**src/rtl/pipe_hazard_ctrl.sv**
```systemverilog
// pipe_hazard_ctrl: stall/flush/redirect sequencing for the five-stage core
// Ports: clk, reset (async active-low); D sources d_rs/d_rt with d_tuse_*;
//   E/M producers e_dst/m_dst with e_tnew/m_tnew; mult/div d_is_md, md_start,
//   md_is_div; redirects exc_req, eret_m. Outputs lock_f, lock_d, clr_e, flush,
//   pc_sel (00 seq, 01 handler, 10 EPC), md_busy, stall_cnt (saturating).
// Build option: define PIPE_CTRL_MDU_EN to include the mult/div busy counter.
module pipe_hazard_ctrl #(
  parameter int MULT_CYC = 5,
  parameter int DIV_CYC = 10,
  parameter int CNT_W = 16
) (
  input  logic             clk,
  input  logic             reset,
  input  logic [4:0]       d_rs,
  input  logic [4:0]       d_rt,
  input  logic [1:0]       d_tuse_rs,
  input  logic [1:0]       d_tuse_rt,
  input  logic [4:0]       e_dst,
  input  logic [4:0]       m_dst,
  input  logic [1:0]       e_tnew,
  input  logic [1:0]       m_tnew,
  input  logic             d_is_md,
  input  logic             md_start,
  input  logic             md_is_div,
  input  logic             exc_req,
  input  logic             eret_m,
  output logic             lock_f,
  output logic             lock_d,
  output logic             clr_e,
  output logic             flush,
  output logic [1:0]       pc_sel,
  output logic             md_busy,
  output logic [CNT_W-1:0] stall_cnt
);
  logic stall_data, stall_md, stall;
  assign stall_data = (d_rs != 5'd0 && d_rs == e_dst && d_tuse_rs < e_tnew) ||
                      (d_rs != 5'd0 && d_rs == m_dst && d_tuse_rs < m_tnew) ||
                      (d_rt != 5'd0 && d_rt == e_dst && d_tuse_rt < e_tnew) ||
                      (d_rt != 5'd0 && d_rt == m_dst && d_tuse_rt < m_tnew);
`ifdef PIPE_CTRL_MDU_EN
  localparam int MW = $clog2(DIV_CYC + 1);
  logic [MW-1:0] md_cnt;
  // exc_req flushes the E-stage mult/div, so it must not start the countdown
  always_ff @(posedge clk or negedge reset)
    if (!reset) md_cnt <= '0;
    else if (md_start && !exc_req) md_cnt <= md_is_div ? MW'(DIV_CYC) : MW'(MULT_CYC);
    else if (md_cnt != '0) md_cnt <= md_cnt - 1'b1;
  assign md_busy = md_cnt != '0;
  assign stall_md = d_is_md && (md_busy || md_start);
`else
  logic unused_mdu;
  assign unused_mdu = ^{d_is_md, md_start, md_is_div, MULT_CYC[0], DIV_CYC[0]};
  assign md_busy = 1'b0;
  assign stall_md = 1'b0;
`endif
  assign stall = stall_data || stall_md;
  always_comb begin
    flush = reset && (exc_req || eret_m);
    pc_sel = !reset ? 2'b00 : exc_req ? 2'b01 : eret_m ? 2'b10 : 2'b00;
    lock_f = reset && stall && !exc_req && !eret_m;
    lock_d = lock_f;
    clr_e = lock_f;
  end
  always_ff @(posedge clk or negedge reset)
    if (!reset) stall_cnt <= '0;
    else if (lock_f && stall_cnt != '1) stall_cnt <= stall_cnt + 1'b1;
endmodule

```
**config.mk**
```make
export PLATFORM = asap7
export DESIGN_NAME = pipe_hazard_ctrl
export DESIGN_NICKNAME = d
export VERILOG_FILES = /design/src/rtl/pipe_hazard_ctrl.sv
export SDC_FILE = /design/constraint.sdc
export NUM_CORES = 1
export LEC_CHECK = 0
export ABC_AREA = 1
export BUFFER_PORTS_ARGS = -buffer_cell BUFx2_ASAP7_75t_R
export CORE_UTILIZATION = 29
export CORNER = BC
export DETAILED_ROUTE_END_ITERATION = 6
export SYNTH_ARGS = -nofsm -noshare
export SYNTH_HDL_FRONTEND = slang
export SYNTH_SLANG_ARGS = --single-unit
```
**constraint.sdc**
```tcl
# times in ps, capacitances in fF
create_clock -name clk -period 320 [get_ports clk]
set_clock_uncertainty 10 [all_clocks]
set_input_delay 64 -clock clk [delete_from_list [all_inputs] [get_ports clk]]
set_output_delay 64 -clock clk [all_outputs]
set_load 1 [all_outputs]
```
==> metrics.md, run 1 <==
| Metric | Value |
|---|---|
| DR vias | `2135` |
| Status | `completed` |
| Finish-stage setup viols | `0` |
| #FFs+latches synth | `16` |
| Ys Warns | `1` |
| Nets@finish | `359` |
| Setup TNS | `0 ps` |
| Cts bufs inserted | `3` |
| Seq/Total Area, Yosys | `18.5%` |
| Number of global-route vias before repair | `2166` |
| Core area | `111 sq um` |
| Setup Buffers After CTS | `0` |
| Wirelength, routed | `600 um` |
| Crit path kind | `primary input to output port` |
| Minimum clock period | `274 ps` |
| Syn Inst Count | `255` |
| Gr usage total | `4.87%` |
| DRT iter0 DRCs | `12` |
| P per Cell Area | `10500 nW/um^2` |
| Clk buf depth | `2` |
| Die Height | `12.6 um` |
| Total grt overflow | `0` |
| Max rail drop VDD | `0.00398 V` |
| Cell variety after synth | `34` |
| Via-per-instance ratio | `5.32` |
| Max Clock Freq | `3.65 GHz` |
| Post-Syn Area per Cell | `0.128 sq um` |
| CTS Hold Buffers Added | `0` |
| GP Congestion | `0.524` |
| Largest net degree at the start of global routing | `20` |
| Antenna-violating nets left | `0` |
| Largest registers | `stall_cnt: 16 flops` |
| Worst-Skew Late Latency | `33 ps` |
| Port bufs | `53` |
| Hold_ws | `36.5 ps` |
| First-pass GRT wire length | `1010 um` |
| Antenna cells | `0` |
| Rows | `39` |
| Startpoint types | `primary input` |
| Worst-path clk slew | `22 ps` |
| Critical path endpoint category | `output port` |
| Largest reg by FF count | `stall_cnt` |
| Drc violations | `0` |
| Largest register FFs | `16` |
| P_leak | `21.5 nW` |
| Post-CTS Resized | `0` |
| Crit path max-delay cell type | `XNOR2x2` |
| Fin. Hold Viols | `0` |
| # Max-Cap Violations | `0` |
| Worst rel slew slack | `82.5%` |
| Root Buffer | `BUFx2` |
| Required time of the worst setup path | `246 ps` |
| CP peak stage delay | `27 ps` |
| Arr. time, crit path | `200 ps` |
| Hpwl dp | `525 um` |
| Critical path peak fanout | `6` |
| Die Width | `12.6 um` |
| H-tree depth | `1` |
| Slew Limit Fails | `0` |
| CTS tree | `done` |
| Die area | `159 sq um` |
| DRT Pass-1 Iters | `2` |
| Syn Std Cell Area | `32.7 sq um` |
| Starting density of the core | `29.4%` |
| Top FF cell, synth | `DFFASRHQNx1` |
| Final worst-path cycle share | `85.7%` |
| Worst hold path type | `primary input to asynchronous set/reset pin` |
| Unrepaired setup endpoints after global routing | `false` |
| I/O pins | `58` |
| Worst-Margin Slew | `55.9 ps` |
| Sink Count | `16` |
| WL per Instance | `1.50 um` |
| Cells along the critical path | `BUFx2 -> XNOR2x2 -> NAND2x1 -> INVx1 -> NAND2x1 -> NOR2x1 -> OAI21x1 -> AOI21x1 -> BUFx2` |
| Area grow syn2layout | `19.6%` |
| Share of cells above drive strength 1 | `37.8%` |
| Async SR Flop Fraction | `100%` |
[worst paths after layout]
path	start	endpoint	slack, ps	cells after the start
max in group asynchronous	reset	stall_cnt[1]$_DFFE_PN0P_	253	2
hold reg to reg	stall_cnt[15]$_DFFE_PN0P_	stall_cnt[15]$_DFFE_PN0P_	37	1
setup / recovery	d_rs[0]	clr_e	46	9
setup reg to reg	stall_cnt[0]$_DFFE_PN0P_	stall_cnt[0]$_DFFE_PN0P_	70	8
min in group clk	stall_cnt[15]$_DFFE_PN0P_	stall_cnt[15]$_DFFE_PN0P_	37	1
hold / removal	reset	stall_cnt[5]$_DFFE_PN0P_	36	2
[routing by layer]
| metal | GRT usage, % | vias up | routed length (um) |
|---|---|---|---|
| M1 | - | 881 | - |
| M5 | 1.02 | 0 | 11 |
| M6 | 0 | 0 | 0 |
| M3 | 9.87 | 94 | 296 |
| M2 | 10.8 | 1144 | 239 |
| M4 | 1.97 | 16 | 53 |
| M7 | 0 | - | 0 |
[placed cells by master (no fill, tap or decap), types with 2 or more instances in the layout]
cell and n:
BUFx2 56, INVx1 43, NOR2x1 39, NAND2x1 31, AOI21x1 18, DFFASRHQNx1 16
TIEHIx1 16, XOR2x2 11, NOR2x2 11, NOR3x2 11, XNOR2x2 10, OAI21x1 9
NOR3x1 7, AND3x1 5, NAND3x1 5, INVx2 4, BUFx3 4, AND2x2 3
XNOR2x1 3, INVx5 2, AOI22x1 2, OAI22x1 2, NAND3x2 2, NAND2x2 2
AO21x1 2
[power by group]
part           switching, mW  internal, mW
combinational          0.127         0.109
clock                 0.0260        0.0267
sequential            0.0288        0.0923
[synthesized netlist by cell type, types with 4 or more instances]
cell type    number  area [sq um]
AOI21x1          18          2.10
NOR3x1            7          1.12
NAND2x1          31          2.71
NAND3x1           5         0.802
DFFASRHQNx1      16          6.07
OAI21x1           9          1.05
XOR2x2           11          1.76
AND3x1            5         0.437
NOR2x2           11          1.60
INVx2             4         0.233
XNOR2x2          10          1.60
NOR3x2           11          3.21
NOR2x1           39          3.41
INVx1            43          1.88
[through the flow]
step                util [%]  power [mW]  instances  setup WS [ps]  cell area [sq um]
global route            35.1       0.427        401           36.4               39.2
global placement        34.8       0.359        397           44.6               38.8
CTS                     35.1       0.414        401           44.4               39.2
floorplan                  -       0.307        270           46.0               33.4
finish                  35.1       0.410        401           45.7               39.2
detailed placement      34.8       0.362        397           44.4               38.8
[cells by family after synthesis]
logic type                Yosys count  synth area share (%)
and+or+nand+nor                   119                  45.1
buffers and inverters              60                  12.0
AOI/OAI and AO/OA                  34                  12.2
xor gates and xnor gates           24                  11.9
DFF                                16                  18.5
other                               2                 0.267
[critical path: cells and delay by family]
kind / cells / cell delay (ps)
compound gates: 2 / 30
xor+xnor: 1 / 27
buf+inv: 3 / 45
simple gates: 3 / 32
[cell type report]
cell class	count	area (sq um)
Clock buffer	4	0.394
Fill cell	543	72.3
Inverter	51	2.65
Multi-Input combinational cell	177	22.7
Sequential cell	16	6.07
Tap cell	78	2.27
Tie cell	17	0.744
Timing Repair Buffer	58	4.36
No activity file was read; power rests on OpenSTA's default activity.
==> inputs of run 2 (changes only) <==
- BUFFER_PORTS_ARGS: -buffer_cell BUFx2_ASAP7_75t_R -> default
- DONT_BUFFER_PORTS: default -> 1
==> run 2 against run 1 <==
  * Worst setup slack better by 23 ps
  * Register-to-register slack hardly changed
  * Power is 9.7% lower
  * Count of clock-buffer cells in the layout stayed put
  * Routed wire length is 5.5% lower
  * Via count is 8.6% lower
  * Die area stayed put
  * Flip-flop and latch count stayed put
  * Cell count is 13% lower
  * First-iteration DRC count stayed put
  * Largest power group unchanged
==> metrics.md, run 2 (synthesized netlist as in run 1, its figures left out) <==
| Metric | Value |
|---|---|
| P_leak | `18.9 nW (was 21.5 nW)` |
| Worst hold path type | `primary input to asynchronous set/reset pin (unchanged)` |
| Post-CTS Resized | `0 (unchanged)` |
| Minimum clock period | `251 ps (was 274 ps)` |
| Setup Buffers After CTS | `0 (unchanged)` |
| Worst-path clk slew | `23 ps (was 22 ps)` |
| Critical path endpoint category | `flop (was output port)` |
| Number of global-route vias before repair | `1932 (was 2166)` |
| DRT Pass-1 Iters | `2 (unchanged)` |
| Crit path max-delay cell type | `DFFASRHQNx1 (was XNOR2x2)` |
| Delay-heaviest family, CP | `simple AND/OR/NAND/NOR gates (was buffers and inverters)` |
| Largest registers | `stall_cnt: 16 flops (unchanged)` |
| H-tree depth | `1 (unchanged)` |
| Drc violations | `0 (unchanged)` |
| WL per Instance | `1.62 um (was 1.50 um)` |
| Crit path setup slack, layout | `68.9 ps (was 45.7 ps)` |
| GP Congestion | `0.548 (was 0.524)` |
| CP peak stage delay | `59 ps (was 27 ps)` |
| # Max-Cap Violations | `0 (unchanged)` |
| I/O pins | `58 (unchanged)` |
| # fillers | `556 (was 543)` |
| Finish-stage setup viols | `0 (unchanged)` |
| Startpoint types | `flop (was primary input)` |
| Area occupied by multi-input gates | `22.7 sq um (unchanged)` |
| Antenna-violating nets left | `0 (unchanged)` |
| First-pass GRT wire length | `908 um (was 1010 um)` |
| Worst-Margin Slew | `92.3 ps (was 55.9 ps)` |
| Gr usage total | `4.36% (was 4.87%)` |
| Most common cell after layout, fill and taps aside | `INVx1 (was BUFx2)` |
| Max Clock Freq | `3.98 GHz (was 3.65 GHz)` |
| Arr. time, crit path | `271 ps (was 200 ps)` |
| Starting density of the core | `29.4% (unchanged)` |
| Crit path kind | `flop to flop (was primary input to output port)` |
| Hold_ws | `24.6 ps (was 36.5 ps)` |
| DP Worst Slack | `63.9 ps (was 44.4 ps)` |
| Sink Count | `16 (unchanged)` |
| P per Cell Area | `10500 nW/um^2 (about the same)` |
| Sw power | `0.166 mW (was 0.181 mW)` |
| Unrepaired setup endpoints after global routing | `false (unchanged)` |
| Total chip power | `0.370 mW (was 0.410 mW)` |
| Area grow syn2layout | `7.84% (was 19.6%)` |
| Sequential share of power | `32.7% (was 29.6%)` |
| Sequential Area | `6.07 sq um (unchanged)` |
| Core area | `111 sq um (unchanged)` |
| Die Width | `12.6 um (unchanged)` |
| Power share of the combinational group | `53.1% (was 57.6%)` |
| Via-per-instance ratio | `5.59 (was 5.32)` |
| Antenna cells | `0 (unchanged)` |
| Worst-Skew Late Latency | `33 ps (about the same)` |
| Slew Limit Fails | `0 (unchanged)` |
| Largest register FFs | `16 (unchanged)` |
| Hpwl dp | `484 um (was 525 um)` |
| Critical path peak fanout | `8 (was 6)` |
| Clk pwr share | `14.3% (was 12.9%)` |
| Fin. Hold Viols | `0 (unchanged)` |
| Cts bufs inserted | `3 (unchanged)` |
| Total grt overflow | `0 (unchanged)` |
| Nets@finish | `307 (was 359)` |
| Cells along the critical path | `NOR2x2 -> NAND3x2 -> NOR3x2 -> NAND3x2 -> NOR3x2 -> BUFx3 -> NOR3x2 -> NOR2x2 (was BUFx2 -> XNOR2x2 -> NAND2x1 -> INVx1 -> NAND2x1 -> NOR2x1 -> OAI21x1 -> AOI21x1 -> BUFx2)` |
| Pint | `0.204 mW (was 0.228 mW)` |
| CTS tree | `done (unchanged)` |
| Die area | `159 sq um (unchanged)` |
| Required time of the worst setup path | `339 ps (was 246 ps)` |
| Commonest cells after routing, fill and taps aside | `INVx1, NOR2x1, NAND2x1 (was BUFx2, INVx1, NOR2x1)` |
| Worst rel slew slack | `71.2% (was 82.5%)` |
| Wirelength, routed | `567 um (was 600 um)` |
| Largest net degree at the start of global routing | `17 (was 20)` |
| DR vias | `1951 (was 2135)` |
| Clk buf depth | `2 (unchanged)` |
| Buf+Inv Stages, Crit Path | `1 (was 3)` |
| DRT iter0 DRCs | `12 (unchanged)` |
| Critical path's most frequent cell | `NOR3x2` |
| Rows | `39 (unchanged)` |
| Largest reg by FF count | `stall_cnt (unchanged)` |
| Max rail drop VDD | `0.00377 V (was 0.00398 V)` |
| Setup TNS | `0 ps (unchanged)` |
| Root Buffer | `BUFx2 (unchanged)` |
| Share of cells above drive strength 1 | `25.8% (was 37.8%)` |
| Die Height | `12.6 um (unchanged)` |
| Port bufs | `0 (was 53)` |
| Switching Share | `44.9% (was 44.3%)` |
| Status | `completed (unchanged)` |
| Final worst-path cycle share | `78.5% (was 85.7%)` |
[run 2: path summary, 6_finish.rpt]
kind,from,end,slack [ps],depth (start not counted)
max in group asynchronous,reset,stall_cnt[8]$_DFFE_PN0P_,264,1
hold reg to reg,stall_cnt[15]$_DFFE_PN0P_,stall_cnt[15]$_DFFE_PN0P_,38,1
min in group clk,stall_cnt[15]$_DFFE_PN0P_,stall_cnt[15]$_DFFE_PN0P_,38,1
hold / removal,reset,stall_cnt[1]$_DFFE_PN0P_,25,1
setup / recovery,stall_cnt[0]$_DFFE_PN0P_,stall_cnt[5]$_DFFE_PN0P_,69,8
setup reg to reg,stall_cnt[0]$_DFFE_PN0P_,stall_cnt[5]$_DFFE_PN0P_,69,8
[run 2: cell type report]
class / instances / area share (%)
Clock buffer: 4 / 1.11
Tie cell: 17 / 2.11
Multi-Input combinational cell: 177 / 64.2
Timing Repair Buffer: 6 / 1.45
Tap cell: 78 / 6.44
Inverter: 51 / 7.51
Sequential cell: 16 / 17.2
[run 2: through the flow]
stage                     std cells  area, sq um  util (%)
after floorplan                 270         33.4         -
after global placement          344         34.8      31.3
after detailed placement        344         34.8      31.3
after CTS                       349         35.3      31.7
after global routing            349         35.3      31.7
final                           349         35.3      31.7
[run 2: repair_timing]
item	in CTS	in global routing
setup endpoints to repair	0	0
hold endpoints to repair	16	0
hold buffers	1	0
[run 2: per-layer routing]
| layer | global-route usage (%) | routed length, um | vias up |
|---|---|---|---|
| M1 | - | - | 775 |
| M2 | 8.34 | 200 | 1046 |
| M3 | 8.89 | 271 | 107 |
| M4 | 3.16 | 80 | 23 |
| M5 | 0.917 | 16 | 0 |
| M6 | 0 | 0 | 0 |
| M7 | 0 | 0 | - |
[run 2: power by group through the flow]
| stage | registers (mW) | logic, mW | clock network, mW |
|---|---|---|---|
| after CTS | 0.121 | 0.199 | 0.0530 |
| after detailed placement | 0.123 | 0.197 | 0 |
| after global routing | 0.123 | 0.206 | 0.0552 |
| after global placement | 0.123 | 0.195 | 0 |
| after floorplan | 0.121 | 0.186 | 0 |
| final | 0.121 | 0.196 | 0.0528 |
==> inputs of run 3 (changes only) <==
- ABC_AREA: 1 -> 0
- clock period: 320 -> 210 ps (I/O delays scaled with it)
==> run 3 against run 2 <==
  * The flow now finishes with violations (hold timing, setup timing)
  * Core utilization increased by 7.0 points
  * Worst setup slack got worse by 93 ps
  * Clock power increased by 48%
  * Routed wire length decreased by 31%
  * Non-clock buffer count increased by 25
  * First-iteration DRC count decreased by 75%
  * Power increased by 14%
  * Synthesized area decreased by 42%
  * Cell count decreased by 30%
  * Sequential share of layout area increased by 7.9 points
  * Maximum frequency increased by 7.2%
  * Global-route usage increased by 0.51 points
==> metrics.md, run 3 <==
| Metric | Value |
|---|---|
| Status | `finished, violations left (was completed)` |
| Failing checks | `hold timing, setup timing` |
| Routed length on M4 | `75 um (was 80 um)` |
| Die area | `101 sq um (was 159 sq um)` |
| Rows | `29 (was 39)` |
| Area grow syn2layout | `28.5% (was 7.84%)` |
| Cts bufs inserted | `3 (unchanged)` |
| I/O pins | `58 (unchanged)` |
| Worst hold path type | `primary input to asynchronous set/reset pin (unchanged)` |
| Finish-stage setup viols | `18 (was 0)` |
| Most common cell in the netlist | `INVx1 (unchanged)` |
| Nets@finish | `221 (was 307)` |
| Wirelength, routed | `393 um (was 567 um)` |
| Total grt overflow | `0 (unchanged)` |
| Largest net degree at the start of global routing | `22 (was 17)` |
| # fillers | `302 (was 556)` |
| Clk pwr share | `18.6% (was 14.3%)` |
| Commonest cells post-synth | `INVx1, XNOR2x2, DFFASRHQNx1 (was INVx1, NOR2x1, NAND2x1)` |
| CTS tree | `done (unchanged)` |
| Post-route cell area | `24.2 sq um (was 35.3 sq um)` |
| Startpoint types | `flop (unchanged)` |
| First-pass GRT wire length | `630 um (was 908 um)` |
| Number of global-route vias before repair | `1443 (was 1932)` |
| DP Worst Slack | `-24.1 ps (was 63.9 ps)` |
| Switching Share | `32.8% (was 44.9%)` |
| Antenna cells | `0 (unchanged)` |
| Power share of the combinational group | `49.6% (was 53.1%)` |
| Wl on M2 | `123 um (was 200 um)` |
| Largest register FFs | `16 (unchanged)` |
| Core area | `62.6 sq um (was 111 sq um)` |
| Synth area leaders | `DFFASRHQNx1, XNOR2x2, XNOR2x1 (was DFFASRHQNx1, NOR2x1, NOR3x2)` |
| Worst-Skew Late Latency | `33 ps (about the same)` |
| DRT iter0 DRCs | `3 (was 12)` |
| Seq/Total Area, Yosys | `32.2% (was 18.5%)` |
| Unrepaired setup endpoints after global routing | `true (was false)` |
| Largest reg by FF count | `stall_cnt (unchanged)` |
| Via-per-instance ratio | `5.67 (was 5.59)` |
| P_leak | `15.1 nW (was 18.9 nW)` |
| Clk buf depth | `2 (unchanged)` |
| # Max-Cap Violations | `0 (unchanged)` |
| Fin. Hold Viols | `16 (was 0)` |
| Share of cells above drive strength 1 | `39.5% (was 25.8%)` |
| Cell variety after synth | `30 (was 34)` |
| Root Buffer | `BUFx2 (unchanged)` |
| P per Cell Area | `17400 nW/um^2 (was 10500 nW/um^2)` |
| Arr. time, crit path | `244 ps (was 271 ps)` |
| Worst rel slew slack | `88.6% (was 71.2%)` |
| #FFs+latches synth | `16 (unchanged)` |
| Async SR Flop Fraction | `100% (unchanged)` |
| Max Clock Freq | `4.27 GHz (was 3.98 GHz)` |
| Minimum clock period | `234 ps (was 251 ps)` |
| GP Congestion | `0.548 (unchanged)` |
| Final worst-path cycle share | `112% (was 78.5%)` |
| Crit path kind | `flop to flop (unchanged)` |
| Antenna-violating nets left | `0 (unchanged)` |
| Die Height | `10.1 um (was 12.6 um)` |
| Gr usage total | `4.86% (was 4.36%)` |
| Ys Warns | `1 (unchanged)` |
| Die Width | `10.1 um (was 12.6 um)` |
| Sequential share of power | `31.7% (was 32.7%)` |
| Top FF cell, synth | `DFFASRHQNx1 (unchanged)` |
| Syn Std Cell Area | `18.9 sq um (was 32.7 sq um)` |
| Required time of the worst setup path | `220 ps (was 339 ps)` |
| Post-Syn Area per Cell | `0.135 sq um (was 0.128 sq um)` |
| Critical path endpoint category | `flop (unchanged)` |
| Port bufs | `0 (unchanged)` |
| Drc violations | `0 (unchanged)` |
| Most common cell after layout, fill and taps aside | `BUFx3 (was INVx1)` |
| Pint | `0.283 mW (was 0.204 mW)` |
| Sw power | `0.138 mW (was 0.166 mW)` |
| Hold_ws | `-21.6 ps (was 24.6 ps)` |
| Sink Count | `16 (unchanged)` |
| Starting density of the core | `30.1% (was 29.4%)` |
| WL per Instance | `1.62 um (about the same)` |
| Final core utilization | `38.7% (was 31.7%)` |
| Max rail drop VDD | `0.00273 V (was 0.00377 V)` |
| Worst-path clk slew | `22 ps (was 23 ps)` |
| M3 wire length | `181 um (was 271 um)` |
| Syn Inst Count | `140 (was 255)` |
| Hpwl dp | `336 um (was 484 um)` |
| Slew Limit Fails | `0 (unchanged)` |
| Worst-Margin Slew | `36.6 ps (was 92.3 ps)` |
| Largest registers | `stall_cnt: 16 flops (unchanged)` |
| DP Area | `23.4 sq um (was 34.8 sq um)` |
| H-tree depth | `1 (unchanged)` |
| Critical path peak fanout | `8 (unchanged)` |
| DRT Pass-1 Iters | `2 (unchanged)` |
| Top cell type's share of synthesized area | `32.2% (was 18.5%)` |
| Crit path setup slack, layout | `-24.2 ps (was 68.9 ps)` |
| DR vias | `1379 (was 1951)` |
| Cell taking the most area after synthesis | `DFFASRHQNx1 (unchanged)` |
| Commonest cells after routing, fill and taps aside | `BUFx3, INVx1, XNOR2x2 (was INVx1, NOR2x1, NAND2x1)` |
run 3: cell types whose count changed after synthesis, moves of 9 or more:
cell / before / now
AND4x1: 0 / 9
AOI21x1: 18 / 1
INVx1: 43 / 31
NAND2x1: 31 / 1
NOR2x1: 39 / 6
NOR2x2: 11 / 0
NOR3x2: 11 / 0
OAI21x1: 9 / 0
XOR2x2: 11 / 1
run 3: layer usage:
layer  vias to the layer above  share of wire (%)  track usage [%]
M7                           -                  0                0
M5                           0                3.1             1.31
M6                           0                  0                0
M3                         111                 46             10.0
M1                         530                  -                -
M2                         720                 31             8.59
M4                          18                 19             3.81
run 3: timing repair:
item,in CTS,in global routing
endpoints found under the setup margin,18,18
setup buffers,4,0
gates resized for setup,2,0
pin swaps,8,5
hold endpoints to repair,16,16
run 3: per-stage QoR:
step / total power [mW] / setup TNS (ps) / std cells
after detailed placement: 0.334 / -300 / 235
after CTS: 0.424 / -320 / 243
after global routing: 0.435 / -401 / 243
after global placement: 0.333 / -298 / 235
after floorplan: 0.278 / -454 / 155
final: 0.421 / -304 / 243
run 3: kinds of logic (layout without fill, tap and decap cells):
family	Yosys count	after routing	synth area share, %
xor gates and xnor gates	26	26	22.7
AOI/OAI and AO/OA	18	18	13.3
adders and majority gates	1	1	0.696
other	2	17	0.464
DFF	16	16	32.2
buffers and inverters	36	66	9.51
and+or+nand+nor	41	41	21.1
run 3: final cells by class:
type                       count  area, sq um  area share [%]
clock buffer                   4        0.394            1.63
tap                           58         1.69            6.98
multi-input combinational     86         11.0            45.4
inverter                      31         1.44            5.96
timing repair buffer          31         2.89            11.9
sequential                    16         6.07            25.0
tie                           17        0.744            3.07
run 3: worst paths after layout:
kind / start / endpoint / slack [ps] / depth (start not counted)
setup / recovery: stall_cnt[0]$_DFFE_PN0P_ / stall_cnt[6]$_DFFE_PN0P_ / -24 / 8
hold / removal: reset / stall_cnt[11]$_DFFE_PN0P_ / -22 / 0
setup reg to reg: stall_cnt[0]$_DFFE_PN0P_ / stall_cnt[6]$_DFFE_PN0P_ / -24 / 8
hold reg to reg: stall_cnt[3]$_DFFE_PN0P_ / stall_cnt[3]$_DFFE_PN0P_ / 39 / 2
max in group asynchronous: reset / stall_cnt[3]$_DFFE_PN0P_ / 199 / 0
min in group clk: reset / stall_cnt[14]$_DFFE_PN0P_ / 21 / 2
run 3: worst max-delay path, stage by stage, from the launching register on:
cell	delay [ps]
DFFASRHQNx1	46
OR3x1	25
OR2x2	18
OR5x1	35
OR3x1	21
AND4x2	23
BUFx6f	18
AND4x1	15
XNOR2x1	9
run 3: power by group through the flow:
stage / Combinational, mW / Sequential (mW) / Clock (mW)
CTS: 0.210 / 0.134 / 0.0803
detailed placement: 0.197 / 0.137 / 0
finish: 0.209 / 0.133 / 0.0784
global route: 0.218 / 0.134 / 0.0826
global placement: 0.196 / 0.137 / 0
floorplan: 0.135 / 0.143 / 0
